==> src/rtl/rom_ctrl_pkg.sv <==
// rom_ctrl_pkg: shared types and default widths for the ROM fetch controller.
package rom_ctrl_pkg;
  localparam int ROM_ADDR_W = 10;
  localparam int ROM_DATA_W = 32;

  typedef enum logic [1:0] {GNT_IDLE, GNT_FETCH, GNT_DBG} grant_e;

  typedef struct packed {
    logic                  valid;
    grant_e                kind;
    logic [ROM_ADDR_W-1:0] pc;
    logic                  epoch;
  } flight_t;

  typedef struct packed {
    logic [ROM_DATA_W-1:0] instr;
    logic [ROM_ADDR_W-1:0] pc;
  } fifo_entry_t;
endpackage

==> src/rtl/rom_fetch_ctrl_if.sv <==
// rom_fetch_ctrl_if: ROM port, decode stream, redirect and debug-read signals of the fetch controller.
interface rom_fetch_ctrl_if
  import rom_ctrl_pkg::*;
#(
  parameter int ADDR_W = ROM_ADDR_W,
  parameter int DATA_W = ROM_DATA_W
);
  logic [ADDR_W-1:0] rom_addr;
  logic [DATA_W-1:0] rom_instr;
  logic              redirect_valid;
  logic [ADDR_W-1:0] redirect_pc;
  logic              out_valid;
  logic              out_ready;
  logic [DATA_W-1:0] out_instr;
  logic [ADDR_W-1:0] out_pc;
  logic              dbg_req;
  logic [ADDR_W-1:0] dbg_addr;
  logic              dbg_ack;
  logic [DATA_W-1:0] dbg_data;

  modport slave (
    output rom_addr, out_valid, out_instr, out_pc, dbg_ack, dbg_data,
    input  rom_instr, redirect_valid, redirect_pc, out_ready, dbg_req, dbg_addr
  );
  modport master (
    input  rom_addr, out_valid, out_instr, out_pc, dbg_ack, dbg_data,
    output rom_instr, redirect_valid, redirect_pc, out_ready, dbg_req, dbg_addr
  );
endinterface

==> src/rtl/rom_fetch_ctrl_fetch_fifo.sv <==
// fetch_fifo: small sync FIFO of fetched instructions with flush and occupancy count.
module fetch_fifo
  import rom_ctrl_pkg::*;
#(
  parameter int DEPTH = 2,
  parameter int CW = $clog2(DEPTH + 1)
) (
  input  logic          clk,
  input  logic          rst_n,
  input  logic          flush,
  input  logic          push,
  input  logic          pop,
  input  fifo_entry_t   din,
  output fifo_entry_t   dout,
  output logic [CW-1:0] count
);
  localparam int PW = $clog2(DEPTH);
  fifo_entry_t mem [DEPTH];
  logic [PW-1:0] wr, rd;
  logic do_push, do_pop;

  function automatic logic [PW-1:0] inc(input logic [PW-1:0] p);
    return p == PW'(DEPTH - 1) ? '0 : p + 1'b1;
  endfunction

  assign do_pop = pop && count != '0;
  assign do_push = push && (count != CW'(DEPTH) || do_pop);
  assign dout = mem[rd];

  always_ff @(posedge clk or negedge rst_n)
    if (!rst_n) begin
      wr <= '0;
      rd <= '0;
      count <= '0;
    end else if (flush) begin
      wr <= '0;
      rd <= '0;
      count <= '0;
    end else begin
      if (do_push) wr <= inc(wr);
      if (do_pop) rd <= inc(rd);
      count <= count + CW'(do_push) - CW'(do_pop);
    end

  always_ff @(posedge clk)
    if (do_push && !flush) mem[wr] <= din;
endmodule

==> src/rtl/rom_fetch_ctrl.sv <==
// rom_fetch_ctrl: fetch sequencer/arbiter for a sync-read instruction ROM shared with a debug reader.
// Define FETCH_BYPASS_EN to forward arriving fetch data straight to decode when the buffer is empty.
module rom_fetch_ctrl
  import rom_ctrl_pkg::*;
#(
  parameter int ADDR_W = ROM_ADDR_W,
  parameter int DATA_W = ROM_DATA_W,
  parameter logic [ADDR_W-1:0] RESET_PC = '0,
  parameter int FIFO_DEPTH = 2,
  parameter int DBG_STARVE_MAX = 8
) (
  input logic clk,
  input logic rst_n,
  rom_fetch_ctrl_if.slave bus
);
  localparam int CW = $clog2(FIFO_DEPTH + 1);
  localparam int SW = $clog2(DBG_STARVE_MAX + 1);
  logic [ADDR_W-1:0] pc, fetch_pc, cur_pc, held_pc;
  logic [DATA_W-1:0] cur_instr, held_instr, dbg_data;
  logic [SW-1:0] starve;
  logic [CW-1:0] count;
  logic epoch, live, arr, byp, fifo_valid, ovalid, pop, push, dbg_busy, can_fetch, dbg_ack;
  flight_t flight;
  grant_e gnt;
  fifo_entry_t din, fifo_out;

  // Stale-epoch fetches are excluded from the credit since they will never be pushed.
  always_comb begin
    live = flight.valid && flight.kind == GNT_FETCH && flight.epoch == epoch;
    arr = live && !bus.redirect_valid;
    fifo_valid = count != '0;
`ifdef FETCH_BYPASS_EN
    byp = arr && !fifo_valid;
`else
    byp = 1'b0;
`endif
    ovalid = fifo_valid || byp;
    cur_instr = fifo_valid ? fifo_out.instr : bus.rom_instr;
    cur_pc = fifo_valid ? fifo_out.pc : flight.pc;
    pop = ovalid && bus.out_ready;
    push = arr && !(byp && bus.out_ready);
    din = '{instr: bus.rom_instr, pc: flight.pc};
    dbg_busy = (flight.valid && flight.kind == GNT_DBG) || dbg_ack;
    can_fetch = bus.redirect_valid || int'(count) + int'(live) - int'(pop) < FIFO_DEPTH;
    fetch_pc = bus.redirect_valid ? bus.redirect_pc : pc;
    gnt = bus.dbg_req && !dbg_busy && (!can_fetch || starve == SW'(DBG_STARVE_MAX)) ? GNT_DBG :
          can_fetch ? GNT_FETCH : GNT_IDLE;
  end

  fetch_fifo #(.DEPTH(FIFO_DEPTH), .CW(CW)) u_fifo (
    .clk, .rst_n, .flush(bus.redirect_valid), .push, .pop(bus.out_ready),
    .din, .dout(fifo_out), .count
  );

  always_ff @(posedge clk or negedge rst_n)
    if (!rst_n) begin
      pc <= RESET_PC;
      epoch <= 1'b0;
      flight <= '0;
      starve <= '0;
      dbg_ack <= 1'b0;
      dbg_data <= '0;
      held_instr <= '0;
      held_pc <= '0;
    end else begin
      pc <= gnt == GNT_FETCH ? fetch_pc + 1'b1 : fetch_pc;
      epoch <= epoch ^ bus.redirect_valid;
      flight <= '{valid: gnt != GNT_IDLE, kind: gnt, pc: fetch_pc, epoch: epoch ^ bus.redirect_valid};
      starve <= !bus.dbg_req || gnt == GNT_DBG ? '0 :
                starve == SW'(DBG_STARVE_MAX) ? starve : starve + 1'b1;
      dbg_ack <= flight.valid && flight.kind == GNT_DBG;
      if (flight.valid && flight.kind == GNT_DBG) dbg_data <= bus.rom_instr;
      if (ovalid) begin
        held_instr <= cur_instr;
        held_pc <= cur_pc;
      end
    end

  assign bus.rom_addr = gnt == GNT_DBG ? bus.dbg_addr : fetch_pc;
  assign bus.out_valid = ovalid;
  assign bus.out_instr = ovalid ? cur_instr : held_instr;
  assign bus.out_pc = ovalid ? cur_pc : held_pc;
  assign bus.dbg_ack = dbg_ack;
  assign bus.dbg_data = dbg_data;
endmodule

==> src/flat_wrapper.sv <==
// flat-port wrapper written by rule: the top's interface ports become plain ports
module rom_fetch_ctrl_flat import rom_ctrl_pkg::*;
#(
  parameter int ADDR_W = ROM_ADDR_W,
  parameter int DATA_W = ROM_DATA_W,
  parameter logic [ADDR_W-1:0] RESET_PC = '0,
  parameter int FIFO_DEPTH = 2,
  parameter int DBG_STARVE_MAX = 8
)
  (clk, rst_n, bus_rom_addr, bus_out_valid, bus_out_instr, bus_out_pc, bus_dbg_ack, bus_dbg_data, bus_rom_instr, bus_redirect_valid, bus_redirect_pc, bus_out_ready, bus_dbg_req, bus_dbg_addr);
  rom_fetch_ctrl_if #(.ADDR_W(ADDR_W), .DATA_W(DATA_W)) bus_i ();
  input logic clk;
  input logic rst_n;
  output wire logic [$bits(bus_i.rom_addr)-1:0] bus_rom_addr;
  output wire logic [$bits(bus_i.out_valid)-1:0] bus_out_valid;
  output wire logic [$bits(bus_i.out_instr)-1:0] bus_out_instr;
  output wire logic [$bits(bus_i.out_pc)-1:0] bus_out_pc;
  output wire logic [$bits(bus_i.dbg_ack)-1:0] bus_dbg_ack;
  output wire logic [$bits(bus_i.dbg_data)-1:0] bus_dbg_data;
  input wire logic [$bits(bus_i.rom_instr)-1:0] bus_rom_instr;
  input wire logic [$bits(bus_i.redirect_valid)-1:0] bus_redirect_valid;
  input wire logic [$bits(bus_i.redirect_pc)-1:0] bus_redirect_pc;
  input wire logic [$bits(bus_i.out_ready)-1:0] bus_out_ready;
  input wire logic [$bits(bus_i.dbg_req)-1:0] bus_dbg_req;
  input wire logic [$bits(bus_i.dbg_addr)-1:0] bus_dbg_addr;
  assign bus_rom_addr = bus_i.rom_addr;
  assign bus_out_valid = bus_i.out_valid;
  assign bus_out_instr = bus_i.out_instr;
  assign bus_out_pc = bus_i.out_pc;
  assign bus_dbg_ack = bus_i.dbg_ack;
  assign bus_dbg_data = bus_i.dbg_data;
  assign bus_i.rom_instr = bus_rom_instr;
  assign bus_i.redirect_valid = bus_redirect_valid;
  assign bus_i.redirect_pc = bus_redirect_pc;
  assign bus_i.out_ready = bus_out_ready;
  assign bus_i.dbg_req = bus_dbg_req;
  assign bus_i.dbg_addr = bus_dbg_addr;
  rom_fetch_ctrl #(.ADDR_W(ADDR_W), .DATA_W(DATA_W), .RESET_PC(RESET_PC), .FIFO_DEPTH(FIFO_DEPTH), .DBG_STARVE_MAX(DBG_STARVE_MAX)) u_core (.clk(clk), .rst_n(rst_n), .bus(bus_i));
endmodule
==> config.mk <==
export PLATFORM = ihp-sg13g2
export DESIGN_NAME = rom_fetch_ctrl_flat
export DESIGN_NICKNAME = d
export VERILOG_FILES = /design/src/rtl/rom_ctrl_pkg.sv /design/src/rtl/rom_fetch_ctrl_if.sv /design/src/rtl/rom_fetch_ctrl_fetch_fifo.sv /design/src/rtl/rom_fetch_ctrl.sv /design/src/flat_wrapper.sv
export SDC_FILE = /design/constraint.sdc
export NUM_CORES = 1
export LEC_CHECK = 0
export BUFFER_PORTS_ARGS = -buffer_cell sg13g2_buf_2
export CAP_MARGIN = 20
export CORE_MARGIN = 18
export CORE_UTILIZATION = 60
export CTS_CLUSTER_DIAMETER = 200
export DETAILED_ROUTE_END_ITERATION = 8
export PLACE_DENSITY = 0.87
export SLEW_MARGIN = 20
export SYNTH_ARGS = -nofsm -noshare
export SYNTH_HDL_FRONTEND = slang
export SYNTH_SLANG_ARGS = --single-unit
==> constraint.sdc <==
create_clock -name clk -period 3.06 [get_ports clk]
set_input_delay 0.612 -clock clk [delete_from_list [all_inputs] [get_ports clk]]
set_output_delay 0.612 -clock clk [all_outputs]
set_load 0.01 [all_outputs]
==> ihp-sg13g2_excerpts/config.mk <==
# From ihp-sg13g2/config.mk (excerpt)
# A value set with ?= is a default, which the design's own settings replace.
export DONT_USE_CELLS += \
sg13g2_lgcp_1 \
sg13g2_sighold \
sg13g2_slgcp_1 \
sg13g2_dfrbp_2
export MIN_ROUTING_LAYER    ?= Metal2
export MAX_ROUTING_LAYER    ?= Metal5
==> ihp-sg13g2_excerpts/tech.lef <==
# From ihp-sg13g2/lef/sg13g2_tech.lef (excerpt)
LAYER Metal2
  TYPE ROUTING ;
  DIRECTION VERTICAL ;
  PITCH 0.48 ;
  WIDTH 0.20 ;
END Metal2
LAYER Metal3
  TYPE ROUTING ;
  DIRECTION HORIZONTAL ;
  PITCH 0.42 ;
  WIDTH 0.20 ;
END Metal3
LAYER Metal4
  TYPE ROUTING ;
  DIRECTION VERTICAL ;
  PITCH 0.48 ;
  WIDTH 0.20 ;
END Metal4
LAYER Metal5
  TYPE ROUTING ;
  DIRECTION HORIZONTAL ;
  PITCH 0.42 ;
  WIDTH 0.20 ;
END Metal5
# From ihp-sg13g2/lef/sg13g2_stdcell.lef (excerpt)
SITE CoreSite
  CLASS CORE ;
  SIZE 0.48 BY 3.78 ;
END CoreSite
==> ihp-sg13g2_excerpts/setRC.tcl <==
# From ihp-sg13g2/setRC.tcl (excerpt)
# kohm/um and pF/um, for estimates until the routed wires are extracted.
set_layer_rc -layer Metal2 -resistance 2.53519E-03 -capacitance 1.69121E-04
set_layer_rc -layer Metal3 -resistance 1.54329E-03 -capacitance 1.82832E-04
set_layer_rc -layer Metal4 -resistance 6.31424E-04 -capacitance 1.66454E-04
set_layer_rc -layer Metal5 -resistance 6.84051E-04 -capacitance 8.57431E-05
set_wire_rc -signal -resistance 2.07259E-03 -capacitance 1.73072E-04
set_wire_rc -clock -resistance 2.48603E-03 -capacitance 1.44812E-04
==> ihp-sg13g2_excerpts/cells.lib <==
/* Parts of the Liberty data used for synthesis and timing (excerpt, values as in the source). It
   holds, for a selection of cell families, the type with the most instances after synthesis (run
   1). Some cells of the worst setup path after layout (run 1) are included. Some of that path's
   arcs have their delay table, with only the index points near the path's slews and loads. Where
   several tables fit an arc's edges, the slowest sets its delay; tables that set no delay on this
   path are left out. Other cells, attributes and tables are omitted. */
/* ihp-sg13g2/lib/sg13g2_stdcell_typ_1p20V_25C.lib */
library (sg13g2_stdcell_typ_1p20V_25C) {
  delay_model : table_lookup;
  capacitive_load_unit (1,pf);
  leakage_power_unit : "1pW";
  time_unit : "1ns";
  voltage_unit : "1V";
  nom_temperature : 25;
  nom_voltage : 1.2;
  operating_conditions (sg13g2_stdcell_typ_1p20V_25C) {
    process : 1;
    temperature : 25;
    voltage : 1.2;
  }
  lu_table_template (TIMING_DELAY_7x7ds1) {
    variable_1 : input_net_transition;
    variable_2 : total_output_net_capacitance;
  }
  cell (sg13g2_a21oi_1) {
    area : 9.072;
    cell_leakage_power : 114.477;
    pin (Y) {
      direction : "output";
      function : "!((A1*A2)+B1)";
      max_capacitance : 0.3;
    }
    pin (A1) {
      direction : "input";
      capacitance : 0.00301392;
    }
    pin (A2) {
      direction : "input";
      capacitance : 0.00304949;
    }
    pin (B1) {
      direction : "input";
      capacitance : 0.00287829;
    }
  }
  cell (sg13g2_a21oi_2) {
    area : 14.5152;
    pin (Y) {
      direction : "output";
      function : "!((A1*A2)+B1)";
      max_capacitance : 0.6;
      timing () {
        related_pin : "A1";
        timing_sense : negative_unate;
        timing_type : combinational;
        cell_rise (TIMING_DELAY_7x7ds1) {
          index_1 ("0.0186, 0.0966");
          index_2 ("0.001, 0.0468, 0.078");
          values ( \
            "0.0426892, 0.17852, 0.269002", \
            "0.0672979, 0.210893, 0.301835" \
          );
        }
      }
    }
    pin (A1) {
      direction : "input";
      capacitance : 0.00581304;
    }
    pin (A2) {
      direction : "input";
      capacitance : 0.00608028;
    }
    pin (B1) {
      direction : "input";
      capacitance : 0.00564011;
    }
  }
  cell (sg13g2_buf_2) {
    area : 9.072;
    pin (X) {
      direction : "output";
      function : "A";
      max_capacitance : 0.6;
      timing () {
        related_pin : "A";
        timing_sense : positive_unate;
        timing_type : combinational;
        cell_fall (TIMING_DELAY_7x7ds1) {
          index_1 ("0.0186, 0.0966");
          index_2 ("0.001, 0.0468");
          values ( \
            "0.0610477, 0.122568", \
            "0.0973287, 0.160149" \
          );
        }
      }
    }
    pin (A) {
      direction : "input";
      capacitance : 0.00261926;
    }
  }
  cell (sg13g2_dfrbpq_1) {
    area : 48.9888;
    cell_leakage_power : 510.516;
    pin (Q) {
      direction : "output";
      function : "IQ";
      max_capacitance : 0.3;
      timing () {
        related_pin : "CLK";
        timing_sense : non_unate;
        timing_type : rising_edge;
        cell_fall (TIMING_DELAY_7x7ds1) {
          index_1 ("0.0186, 0.0966, 0.174");
          index_2 ("0.001, 0.0234");
          values ( \
            "0.154285, 0.209118", \
            "0.191894, 0.246853", \
            "0.217177, 0.272107" \
          );
        }
      }
    }
    pin (CLK) {
      direction : "input";
      capacitance : 0.00276968;
    }
    pin (D) {
      direction : "input";
      capacitance : 0.00141962;
    }
    pin (RESET_B) {
      direction : "input";
      capacitance : 0.00508666;
    }
    ff (IQ,IQN) {
      clear : "RESET_B'";
      clocked_on : "CLK";
      next_state : "D";
    }
  }
  cell (sg13g2_mux2_1) {
    area : 18.144;
    cell_leakage_power : 246.339;
    pin (X) {
      direction : "output";
      function : "(!S*A0)+(S*A1)";
      max_capacitance : 0.3;
      timing () {
        related_pin : "S";
        timing_sense : negative_unate;
        timing_type : combinational;
        when : "(A0 * !A1)";
        cell_fall (TIMING_DELAY_7x7ds1) {
          index_1 ("0.174, 0.3294, 0.6408");
          index_2 ("0.001, 0.0234");
          values ( \
            "0.193266, 0.259153", \
            "0.223782, 0.289763", \
            "0.268417, 0.334422" \
          );
        }
      }
    }
    pin (A0) {
      direction : "input";
      capacitance : 0.00278055;
    }
    pin (A1) {
      direction : "input";
      capacitance : 0.00288461;
    }
    pin (S) {
      direction : "input";
      capacitance : 0.00505031;
    }
  }
  cell (sg13g2_nand3b_1) {
    area : 12.7008;
    pin (Y) {
      direction : "output";
      function : "!(!A_N*B*C)";
      max_capacitance : 0.3;
      timing () {
        related_pin : "A_N";
        timing_sense : positive_unate;
        timing_type : combinational;
        cell_fall (TIMING_DELAY_7x7ds1) {
          index_1 ("0.0186, 0.0966, 0.174");
          index_2 ("0.0234, 0.039");
          values ( \
            "0.214057, 0.307378", \
            "0.245637, 0.339225", \
            "0.265134, 0.35891" \
          );
        }
      }
    }
    pin (A_N) {
      direction : "input";
      capacitance : 0.00222256;
    }
    pin (B) {
      direction : "input";
      capacitance : 0.00297309;
    }
    pin (C) {
      direction : "input";
      capacitance : 0.00298984;
    }
  }
  cell (sg13g2_nor2b_1) {
    area : 9.072;
    cell_leakage_power : 130.258;
    pin (Y) {
      direction : "output";
      function : "!(A+!B_N)";
      max_capacitance : 0.3;
    }
    pin (A) {
      direction : "input";
      capacitance : 0.00292348;
    }
    pin (B_N) {
      direction : "input";
      capacitance : 0.00226593;
    }
  }
  cell (sg13g2_o21ai_1) {
    area : 9.072;
    pin (Y) {
      direction : "output";
      function : "!((A1+A2)*B1)";
      max_capacitance : 0.3;
      timing () {
        related_pin : "A1";
        timing_sense : negative_unate;
        timing_type : combinational;
        cell_rise (TIMING_DELAY_7x7ds1) {
          index_1 ("0.174, 0.3294, 0.6408");
          index_2 ("0.001, 0.0234");
          values ( \
            "0.113884, 0.283765", \
            "0.14018, 0.334521", \
            "0.177062, 0.419033" \
          );
        }
      }
    }
    pin (A1) {
      direction : "input";
      capacitance : 0.00337155;
    }
    pin (A2) {
      direction : "input";
      capacitance : 0.0033406;
    }
    pin (B1) {
      direction : "input";
      capacitance : 0.00320963;
    }
  }
}
# Use of the excerpt's cells after synthesis (run 1)
# synth_cells_by_type
cell	count	total_area_um2
dfrbpq_1	190	9307.9
mux2_1	130	2358.7
a21oi_1	50	453.6
nor2b_1	50	453.6
o21ai_1	46	417.3
buf_2	5	45.4
a21oi_2	2	29.0
nand3b_1	2	25.4
types not in the excerpt (20)	148	1420.7
total	623	14511.6

# Worst setup path after layout (run 1), arc by arc
# With extracted wires. A load is pins plus wire; the timer also models wire resistance, so a delay can differ from the table's value at that load.
# layout_path_start
path_type	register to output
launch_clock_arrival_ns	0.3707
# layout_arcs
cell	arc	edges	input_wire_delay_ns	input_transition_ns	load_pF	arc_delay_ns	t_out_ns
dfrbpq_1	CLK -> Q	rise -> fall	0.0000	0.0280	0.0136	0.1896	0.5603
nand3b_1	A_N -> Y	fall -> fall	0.0002	0.0500	0.0315	0.2751	0.8356
o21ai_1	A1 -> Y	fall -> rise	0.0005	0.2767	0.0182	0.2738	1.1100
nand2_2	B -> Y	rise -> fall	0.0002	0.2281	0.0120	0.1109	1.2211
a21oi_2	A1 -> Y	fall -> rise	0.0001	0.0687	0.0330	0.1565	1.3777
buf_1	A -> X	rise -> rise	0.0005	0.1652	0.0536	0.2517	1.6299
mux2_1	S -> X	rise -> fall	0.0017	0.2229	0.0066	0.2194	1.8510
buf_2	A -> X	fall -> fall	0.0001	0.0448	0.0193	0.0978	1.9489
# layout_path_end
arrival_ns	1.9493
required_ns	2.4480
slack_ns	0.4987

==> flow_metrics.env, run 1 <==
export IMPL_final_cell_mix="dfrbpq_1, buf_2, mux2_1, tiehi, buf_1"
export IMPL_cts_root_buf="buf_8"
export IMPL_grt_pass1_vias=5813
export IMPL_fmax_mhz=390
export IMPL_grt_first_pass_wirelength_um=41500
export IMPL_grt_max_degree=17
export IMPL_fin_hold_ws_ns=0.292
export IMPL_n_fill_cell=885
export IMPL_drc=0
export IMPL_tapcell_inserted=0
export IMPL_max_cap_violations=0
export IMPL_endpoint="bus_rom_addr[6]"
export IMPL_vias=5389
export IMPL_multi_input_area_um2=4720
export IMPL_ys_warn_count=1
export IMPL_start_util_pct=61.9
export IMPL_cts_tree="done"
export IMPL_clock_power_share_pct=24.2
export IMPL_period_minus_slack_ns=2.56
export IMPL_hold_violations=0
export IMPL_ant_nets=0
export IMPL_r2r_end="u_core.u_fifo.mem[0][37]$_DFFE_PP_"
export IMPL_drive_above_1_share_pct=22.2
export IMPL_status="complete, but fails checks"
export IMPL_internal_power_mw=7.41
export IMPL_p_sw_mw=2.07
export IMPL_cts_resized=0
export IMPL_clock_path_buffers=3
export IMPL_p_sw_share_pct=21.9
export IMPL_finalPower_mw=9.48
export IMPL_syn_inst=623
export IMPL_r2r_cells=7
export IMPL_fanout_violations=1
export IMPL_gr_total_overflow=0
export IMPL_register_area_um2=9310
export IMPL_hp_class="register to register"
export IMPL_setup_violations=0
export IMPL_cp_max_fo=8
export IMPL_dieArea_um2=36700
export IMPL_insertion_delay_ns=0.37
export IMPL_clk_pin_slew_worst_paths_ns=0.03
export IMPL_powerDensity_nw_per_um2=528
export IMPL_drt_first_pass_iters=4
export IMPL_antenna_found_initial=0
export IMPL_synth_area_um2=14500
export IMPL_layout_cells_most_common="dfrbpq_1"
export IMPL_comb_power_share_pct=21.8
export IMPL_routed_wl_um=26300
export IMPL_ios=143
export IMPL_p_leak_nw=496
export IMPL_rows=40
export IMPL_post_drt_wl_per_cell_um=28.6
export IMPL_yosys_register_bits=190
export IMPL_yosys_top_cells_area="dfrbpq_1, mux2_1, a21oi_1"
export IMPL_area_growth_pct=23.8
export IMPL_dpl_hpwl_um=19900
export IMPL_yosysTopAreaCellShare_pct=64.1
export IMPL_drtIter0Drc=254
export IMPL_htreeDepth=5
export IMPL_finalMaxSlewViolations=0
export IMPL_reg2reg_from="u_core.flight[12]$_DFF_PN0_"
export IMPL_die_x_um=192
export IMPL_track_usage_pct=9.86
export IMPL_ir_drop_mv=5.46
export IMPL_period_share_pct=83.7
export IMPL_required_ns=2.45
export IMPL_hold_buffers=0
export IMPL_wl_metal4_um=351
export IMPL_postCtsSetupBuffers=0
export IMPL_worstPathArrival_ns=1.95
export IMPL_synth_cell_type_count=28
export IMPL_yosysSeqAreaShare_pct=64.1
export IMPL_nets=979
export IMPL_critPathKind="register to output port"
export IMPL_final_util_pct=76.6
export IMPL_violations="fanout limit"
export IMPL_place_gp_congestion=0.562
export IMPL_synth_largest_area_cell="dfrbpq_1"
export IMPL_io_buffers=142
export IMPL_antennaDiodeCount=0
export IMPL_setup_worst_path_start="u_core.flight[12]$_DFF_PN0_"
export IMPL_reg2reg_slack_ns=1.09
export IMPL_vias_per_cell=5.84
export IMPL_die_h_um=192
export IMPL_ys_flop_type="dfrbpq_1"
export IMPL_metal2_length_um=15000
export IMPL_crit_path_start_kind="register"
export IMPL_wl_metal3_um=11000
export IMPL_maxSlewHeadroom_pct=78.3
export IMPL_tightestPinTransition_ns=0.543
export IMPL_syn_area_per_cell_um2=23.3
export IMPL_power_share_sequential_pct=54.0
export IMPL_cts_num_sinks=190
export IMPL_cp_end_kind="output port"
export IMPL_numCtsBuffers=49
export IMPL_core_area_um2=23400
export IMPL_clock_skew_ns=0.00601
export IMPL_setup_tns_ns=0
export IMPL_rsz0062_at_grt="no"
## state kept, by name, summed over array words and instances, names as in the netlist
signal	cells
u_core.u_fifo.count	2
u_core.held_pc	10
u_core.u_fifo.rd	1
u_core.starve	4
u_core.pc	10
u_core.held_instr	32
u_core.din	10
u_core.bus.dbg_ack	1
u_core.u_fifo.wr	1
u_core.flight	3
u_core.u_fifo.mem	84
u_core.bus.dbg_data	32
## Yosys cell counts, drive strengths merged (5+ instances only)
library cell    n
inv             8
xor2            7
nor2            9
mux2          135
a21oi          52
a21o            5
buf            41
nand3           6
dfrbpq        190
nand2          50
nor3            8
nor2b          50
o21ai          46
## worst min-delay path by stage
stage	depth (start not counted)	startpoint	to	slack [ns]
6_report	2	u_core.held_pc[6]$_DFF_PN0_	u_core.held_pc[6]$_DFF_PN0_	0.29
5_1_grt	2	u_core.held_instr[22]$_DFF_PN0_	u_core.held_instr[22]$_DFF_PN0_	0.31
4_1_cts	2	u_core.held_pc[6]$_DFF_PN0_	u_core.held_pc[6]$_DFF_PN0_	0.29
3_5_place_dp	2	u_core.held_pc[6]$_DFF_PN0_	u_core.held_pc[6]$_DFF_PN0_	0.28
3_3_place_gp	2	u_core.held_instr[30]$_DFF_PN0_	u_core.held_instr[30]$_DFF_PN0_	0.28
2_1_floorplan	1	u_core.starve[0]$_DFFE_PN0P_	u_core.starve[0]$_DFFE_PN0P_	0.29
## metrics by stage
step / instance area (µm²) / worst slack (ns) / std cells
3_5_place_dp: 16400 / 0.641 / 871
4_1_cts: 18000 / 0.492 / 922
5_1_grt: 18000 / 0.355 / 922
2_1_floorplan: 15100 / 1.07 / 706
3_3_place_gp: 16400 / 0.682 / 871
6_report: 18000 / 0.499 / 922
## final cells by class
cell class | instances | share of cell area, %
repair buffers | 206 | 9.82
multi-input cells | 383 | 26.3
inverters | 8 | 0.242
clock buffers | 49 | 8.37
tie cells | 84 | 3.39
flip-flops and latches | 190 | 51.8
clock inverters | 2 | 0.0606
## worst max-delay path: stages (launching register included)
cell	delay (ns)
dfrbpq_1	0.19
nand3b_1	0.28
o21ai_1	0.27
nand2_2	0.11
a21oi_2	0.16
buf_1	0.25
mux2_1	0.22
buf_2	0.10
## kinds of logic after synthesis
group | Yosys count | share of synthesized area (%)
other | 1 | 0.0500
buffers and inverters | 49 | 3.28
XOR/XNOR | 11 | 1.10
AO/OA/AOI/OAI | 104 | 6.74
AND/OR/NAND/NOR | 133 | 7.75
flip-flops | 190 | 64.1
multiplexers | 135 | 16.9
## power groups by stage
| stage | logic, mW | clock network [mW] | registers [mW] |
|---|---|---|---|
| finish | 2.07 | 2.30 | 5.12 |
| CTS | 2.09 | 2.31 | 5.13 |
| global route | 2.28 | 2.42 | 5.20 |
| floorplan | 1.34 | 0 | 5.05 |
| detailed placement | 2.06 | 0 | 5.14 |
| global placement | 1.98 | 0 | 5.09 |
## layer usage
metal	vias to the layer above	part of all wire, %	track usage, %
Metal3	72	42	14.6
Metal5	-	0	0
Metal2	2493	57	26.0
Metal4	0	1.3	0.0366
Metal1	2824	-	-
Note: power is estimated with default switching activity, not from simulation.
==> run 2: changes to the inputs <==
--- a/config.mk
+++ b/config.mk
@@ -8,10 +8,10 @@
 export BUFFER_PORTS_ARGS = -buffer_cell sg13g2_buf_2
 export CAP_MARGIN = 20
 export CORE_MARGIN = 18
-export CORE_UTILIZATION = 60
+export CORE_UTILIZATION = 56
 export CTS_CLUSTER_DIAMETER = 200
 export DETAILED_ROUTE_END_ITERATION = 8
-export PLACE_DENSITY = 0.87
+export PLACE_DENSITY = 0.82
 export SLEW_MARGIN = 20
 export SYNTH_ARGS = -nofsm -noshare
 export SYNTH_HDL_FRONTEND = slang
==> constraint.sdc (replaced) <==
create_clock -name clk -period 2.5 [get_ports clk]
set_input_delay 0.5 -clock clk [delete_from_list [all_inputs] [get_ports clk]]
set_output_delay 0.5 -clock clk [all_outputs]
set_load 0.01 [all_outputs]
==> run 2 against run 1 <==
Against the previous run:
- the flow still finishes with violations (fanout limit)
- sequential power is 22% higher
- register-to-register slack lost 0.42 ns
- clock-buffer cell count unchanged
- cell count rose by 1.2%
- critical path type unchanged
- largest cell class unchanged
==> flow_metrics.env, run 2 (synthesized netlist as in run 1, its figures left out) <==
export IMPL_numCtsBuffers=49
export IMPL_finalMaxSlewViolations=0
export IMPL_dpl_hpwl_um=19900
export IMPL_ant_nets=0
export IMPL_ios=143
export IMPL_regMostFlops="u_core.u_fifo.mem"
export IMPL_final_cell_mix="dfrbpq_1, buf_2, mux2_1, tiehi, buf_1"
export IMPL_max_cap_violations=0
export IMPL_grtUsagemetal2_pct=24.3
export IMPL_fin_cells=933
export IMPL_insertion_delay_ns=0.37
export IMPL_r2r_end="u_core.u_fifo.mem[0][37]$_DFFE_PP_"
export IMPL_tightestPinTransition_ns=0.377
export IMPL_area_growth_pct=24.5
export IMPL_pre_cts_ws_ns=0.357
export IMPL_layout_setup_ws_ns=0.174
export IMPL_antennaDiodeCount=0
export IMPL_die_h_um=197
export IMPL_powerDensity_nw_per_um2=642
export IMPL_p_sw_mw=2.51
export IMPL_vias_per_cell=5.78
export IMPL_cts_root_buf="buf_8"
export IMPL_drc=0
export IMPL_cts_resized=0
export IMPL_hold_path_end="u_core.held_instr[29]$_DFF_PN0_"
export IMPL_fin_hold_ws_ns=0.293
export IMPL_drive_above_1_share_pct=22.0
export IMPL_start_util_pct=57.0
export IMPL_clock_path_buffers=3
export IMPL_maxSlewHeadroom_pct=85.0
export IMPL_crit_path_start_kind="register"
export IMPL_hp_class="register to register"
export IMPL_fmax_mhz=430
export IMPL_rows=42
export IMPL_finalPower_mw=11.6
export IMPL_hold_buffers=0
export IMPL_period_share_pct=93.0
export IMPL_final_area_um2=18100
export IMPL_cp_end_kind="output port"
export IMPL_grt_pass1_vias=5934
export IMPL_hold_violations=0
export IMPL_r2r_cells=7
export IMPL_nets=990
export IMPL_largest_register_ff_count=84
export IMPL_drtIter0Drc=237
export IMPL_htreeDepth=5
export IMPL_n_fill_cell=1096
export IMPL_vias=5395
export IMPL_setup_violations=0
export IMPL_gr_total_overflow=0
export IMPL_comb_power_share_pct=22.0
export IMPL_final_util_pct=71.0
export IMPL_dieArea_um2=38800
export IMPL_post_drt_wl_per_cell_um=27.6
export IMPL_worstPathArrival_ns=1.83
export IMPL_postCtsSetupBuffers=0
export IMPL_routed_wl_um=25800
export IMPL_cp_max_fo=8
export IMPL_period_minus_slack_ns=2.33
export IMPL_core_area_um2=25500
export IMPL_grt_max_degree=17
export IMPL_clock_power_share_pct=24.0
export IMPL_dpl_cell_count=880
export IMPL_drt_first_pass_iters=4
export IMPL_min_from="u_core.held_instr[29]$_DFF_PN0_"
export IMPL_p_leak_nw=604
export IMPL_grt_use_metal3_pct=13.1
export IMPL_whs_path_depth=2
export IMPL_violations="fanout limit"
export IMPL_clock_skew_ns=0.00699
export IMPL_postPlaceCellArea_um2=16500
export IMPL_reg_top3="u_core.u_fifo.mem x84, u_core.bus.dbg_data x32, u_core.held_instr x32"
export IMPL_p_sw_share_pct=21.6
export IMPL_top_usage_layer="Metal2"
export IMPL_reg2reg_slack_ns=0.67
export IMPL_power_share_sequential_pct=53.9
export IMPL_critPathKind="register to output port"
export IMPL_required_ns=2.00
export IMPL_io_buffers=142
export IMPL_status="complete, but fails checks"
export IMPL_ir_drop_mv=6.61
export IMPL_cts_num_sinks=190
export IMPL_place_gp_congestion=0.535
export IMPL_track_usage_pct=9.02
export IMPL_rsz0062_at_grt="no"
export IMPL_setup_tns_ns=0
export IMPL_grt_first_pass_wirelength_um=40600
export IMPL_antenna_found_initial=0
export IMPL_cts_tree="done"
export IMPL_die_x_um=197
export IMPL_tapcell_inserted=0
export IMPL_internal_power_mw=9.09
export IMPL_clk_pin_slew_worst_paths_ns=0.03
export IMPL_reg2reg_from="u_core.flight[12]$_DFF_PN0_"
export IMPL_layout_cells_most_common="dfrbpq_1"
export IMPL_grtUsagemetal4_pct=0
export IMPL_fanout_violations=1
run 2: worst max path at each step:
stage / startpoint / to / slack, ns / cells past startpoint
global route: u_core.flight[12]$_DFF_PN0_ / bus_rom_addr[2] / 0.008 / 7
global placement: bus_out_ready / bus_rom_addr[2] / 0.43 / 8
finish: u_core.flight[12]$_DFF_PN0_ / bus_rom_addr[2] / 0.17 / 7
detailed placement: bus_out_ready / bus_rom_addr[2] / 0.36 / 8
CTS: u_core.flight[13]$_DFF_PN0_ / bus_rom_addr[2] / 0.09 / 7
floorplan: bus_out_ready / bus_rom_addr[3] / 0.74 / 6
run 2: cell type report:
| class | count | area [µm²] | share of cell area (%) |
|---|---|---|---|
| sequential | 190 | 9310 | 51.5 |
| multi-input combinational | 383 | 4720 | 26.1 |
| timing repair buffer | 217 | 1870 | 10.4 |
| clock buffer | 49 | 1500 | 8.32 |
| tie | 84 | 610 | 3.37 |
| inverter | 8 | 43.5 | 0.241 |
| clock inverter | 2 | 10.9 | 0.0603 |
run 2: critical path, stage by stage (launching register included):
cell and delay (ns):
dfrbpq_1 0.17, nand3b_1 0.28, o21ai_1 0.26, nand2_2 0.11, a21oi_2 0.15, buf_2 0.20
mux2_2 0.21, buf_2 0.09
run 2: power groups by stage:
stage | Clock [mW] | Combinational (mW) | Sequential [mW]
floorplan | 0 | 1.63 | 6.18
global placement | 0 | 2.46 | 6.23
detailed placement | 0 | 2.55 | 6.29
CTS | 2.82 | 2.58 | 6.26
global route | 2.94 | 2.80 | 6.34
finish | 2.79 | 2.56 | 6.25
run 2: metal layers:
| layer | up-vias | wire length, µm |
|---|---|---|
| Metal1 | 2838 | - |
| Metal2 | 2478 | 14900 |
| Metal3 | 79 | 10400 |
| Metal4 | 0 | 444 |
| Metal5 | - | 0 |
==> run 3: changes to the inputs <==
==> constraint.sdc (replaced) <==
create_clock -name clk -period 2.5 [get_ports clk]
set_input_delay 0.125 -clock clk [delete_from_list [all_inputs] [get_ports clk]]
set_output_delay 0.125 -clock clk [all_outputs]
set_load 0.01 [all_outputs]
==> run 3 against run 2 <==
Against the previous run:
- the flow still finishes with violations (fanout limit)
- sequential cell count unchanged
- cell count up 3.0%
- critical path depth did not move
- largest cell class unchanged
- largest power group unchanged
==> flow_metrics.env, run 3 (synthesized netlist as in run 1, its figures left out) <==
export IMPL_period_minus_slack_ns=2.08
export IMPL_rows=42
export IMPL_grt_max_degree=17
export IMPL_tightestPinTransition_ns=0.471
export IMPL_vias=5563
export IMPL_finalMaxSlewViolations=0
export IMPL_hold_buffers=36
export IMPL_fmax_mhz=480
export IMPL_cts_tree="done"
export IMPL_dpl_hpwl_um=20000
export IMPL_rsz0062_at_grt="no"
export IMPL_critPathKind="register to output port"
export IMPL_numCtsBuffers=49
export IMPL_grt_first_pass_wirelength_um=42200
export IMPL_post_drt_wl_per_cell_um=28.2
export IMPL_die_x_um=197
export IMPL_multi_input_area_um2=4720
export IMPL_drt_first_pass_iters=5
export IMPL_setup_violations=0
export IMPL_grt_pass1_vias=5862
export IMPL_track_usage_pct=9.41
export IMPL_required_ns=2.38
export IMPL_fanout_violations=1
export IMPL_io_buffers=142
export IMPL_worstPathArrival_ns=1.96
export IMPL_postCtsSetupBuffers=0
export IMPL_antennaDiodeCount=0
export IMPL_htreeDepth=5
export IMPL_period_share_pct=83.3
export IMPL_cp_slowest_stage_delay_ns=0.30
export IMPL_drive_above_1_share_pct=20.9
export IMPL_tapcell_inserted=0
export IMPL_routed_wl_um=27100
export IMPL_ant_nets=0
export IMPL_clock_skew_ns=0.00597
export IMPL_fin_hold_ws_ns=0.0247
export IMPL_crit_path_cell_trace="nand3b_1 -> o21ai_1 -> nand2_2 -> a21oi_2 -> buf_1 -> mux2_2 -> buf_2"
export IMPL_area_growth_pct=28.0
export IMPL_register_area_um2=9310
export IMPL_dpl_cell_count=873
export IMPL_clock_path_buffers=3
export IMPL_cp_end_kind="output port"
export IMPL_clk_pin_slew_worst_paths_ns=0.03
export IMPL_crit_path_start_kind="register"
export IMPL_antenna_found_initial=0
export IMPL_reg_top3="u_core.u_fifo.mem x84, u_core.bus.dbg_data x32, u_core.held_instr x32"
export IMPL_drtIter0Drc=319
export IMPL_maxSlewHeadroom_pct=81.2
export IMPL_gr_total_overflow=0
export IMPL_fin_cells=961
export IMPL_p_leak_nw=588
export IMPL_max_cap_violations=0
export IMPL_core_area_um2=25500
export IMPL_cp_slowest_cell="o21ai_1"
export IMPL_n_fill_cell=1041
export IMPL_layout_cells_most_common="dfrbpq_1"
export IMPL_hold_violations=0
export IMPL_final_area_um2=18600
export IMPL_insertion_delay_ns=0.37
export IMPL_postPlaceCellArea_um2=16500
export IMPL_largest_register_ff_count=84
export IMPL_hp_class="primary input to register"
export IMPL_dieArea_um2=38800
export IMPL_final_cell_mix="dfrbpq_1, buf_2, mux2_1, tiehi, buf_1"
export IMPL_place_gp_congestion=0.540
export IMPL_violations="fanout limit"
export IMPL_critPathTopFamily="compound AO/OA/AOI/OAI gates"
export IMPL_nets=1018
export IMPL_powerDensity_nw_per_um2=628
export IMPL_vias_per_cell=5.79
export IMPL_cts_num_sinks=190
export IMPL_ir_drop_mv=7.68
export IMPL_cp_num_buf_inv=2
export IMPL_status="complete, but fails checks"
export IMPL_start_util_pct=57.0
export IMPL_cts_root_buf="buf_8"
export IMPL_drc=0
export IMPL_die_h_um=197
export IMPL_cts_resized=0
export IMPL_regMostFlops="u_core.u_fifo.mem"
export IMPL_cp_max_fo=8
export IMPL_setup_tns_ns=0
export IMPL_ios=143
## run 3: cell types whose count changed in the layout (fill, tap and decap cells not counted)
cell | before | now
dlygate4sd3_1 | 0 | 37
buf_1 | 69 | 64
buf_4 | 5 | 0
buf_2 | 143 | 144
## run 3: layout make-up
cell class	count	area share (%)
clock inverters	2	0.0586
inverters	8	0.234
tie cells	84	3.28
multi-input cells	383	25.4
clock buffers	49	8.10
repair buffers	245	12.8
flip-flops and latches	190	50.1
## run 3: path summary, 6_finish.rpt
| check | from | end | slack [ns] | depth (start not counted) |
|---|---|---|---|---|
| min in group asynchronous | rst_n | u_core.bus.dbg_data[5]$_DFFE_PN0P_ | 0.06 | 1 |
| max reg2reg | u_core.flight[12]$_DFF_PN0_ | u_core.u_fifo.mem[0][28]$_DFFE_PP_ | 0.69 | 7 |
| min | bus_redirect_pc[2] | u_core.din[2]$_DFF_PN0_ | 0.02 | 2 |
| max in group asynchronous | rst_n | u_core.held_instr[26]$_DFF_PN0_ | 1.76 | 4 |
| max | u_core.flight[12]$_DFF_PN0_ | bus_rom_addr[0] | 0.42 | 7 |
| min reg2reg | u_core.held_instr[19]$_DFF_PN0_ | u_core.held_instr[19]$_DFF_PN0_ | 0.29 | 2 |
## run 3: per-layer routing
metal	track usage [%]	up-vias	routed length, µm
Metal5	0	-	5
Metal4	0	2	329
Metal3	13.0	72	10600
Metal2	26.1	2590	16200
Metal1	-	2899	-
## run 3: where the power goes
part,total [mW],switching (mW),internal (mW)
clock network,2.83,0.928,1.90
registers,6.27,0.405,5.86
logic,2.57,1.23,1.34
## run 3: worst register-to-register path, stage delays in order (launching register included)
cell      delay (ns)
dfrbpq_1        0.17
nand3b_1        0.26
a21oi_1         0.18
nor2b_1         0.15
nor2b_1         0.18
buf_1           0.25
buf_1           0.28
mux2_1          0.22
## run 3: through the flow
step / util [%] / setup WS [ns] / total power, mW
floorplan: - / 1.32 / 7.81
global placement: 64.6 / 0.794 / 8.66
detailed placement: 64.6 / 0.731 / 8.81
CTS: 72.9 / 0.403 / 11.7
global route: 73.0 / 0.272 / 12.1
finish: 73.0 / 0.417 / 11.7
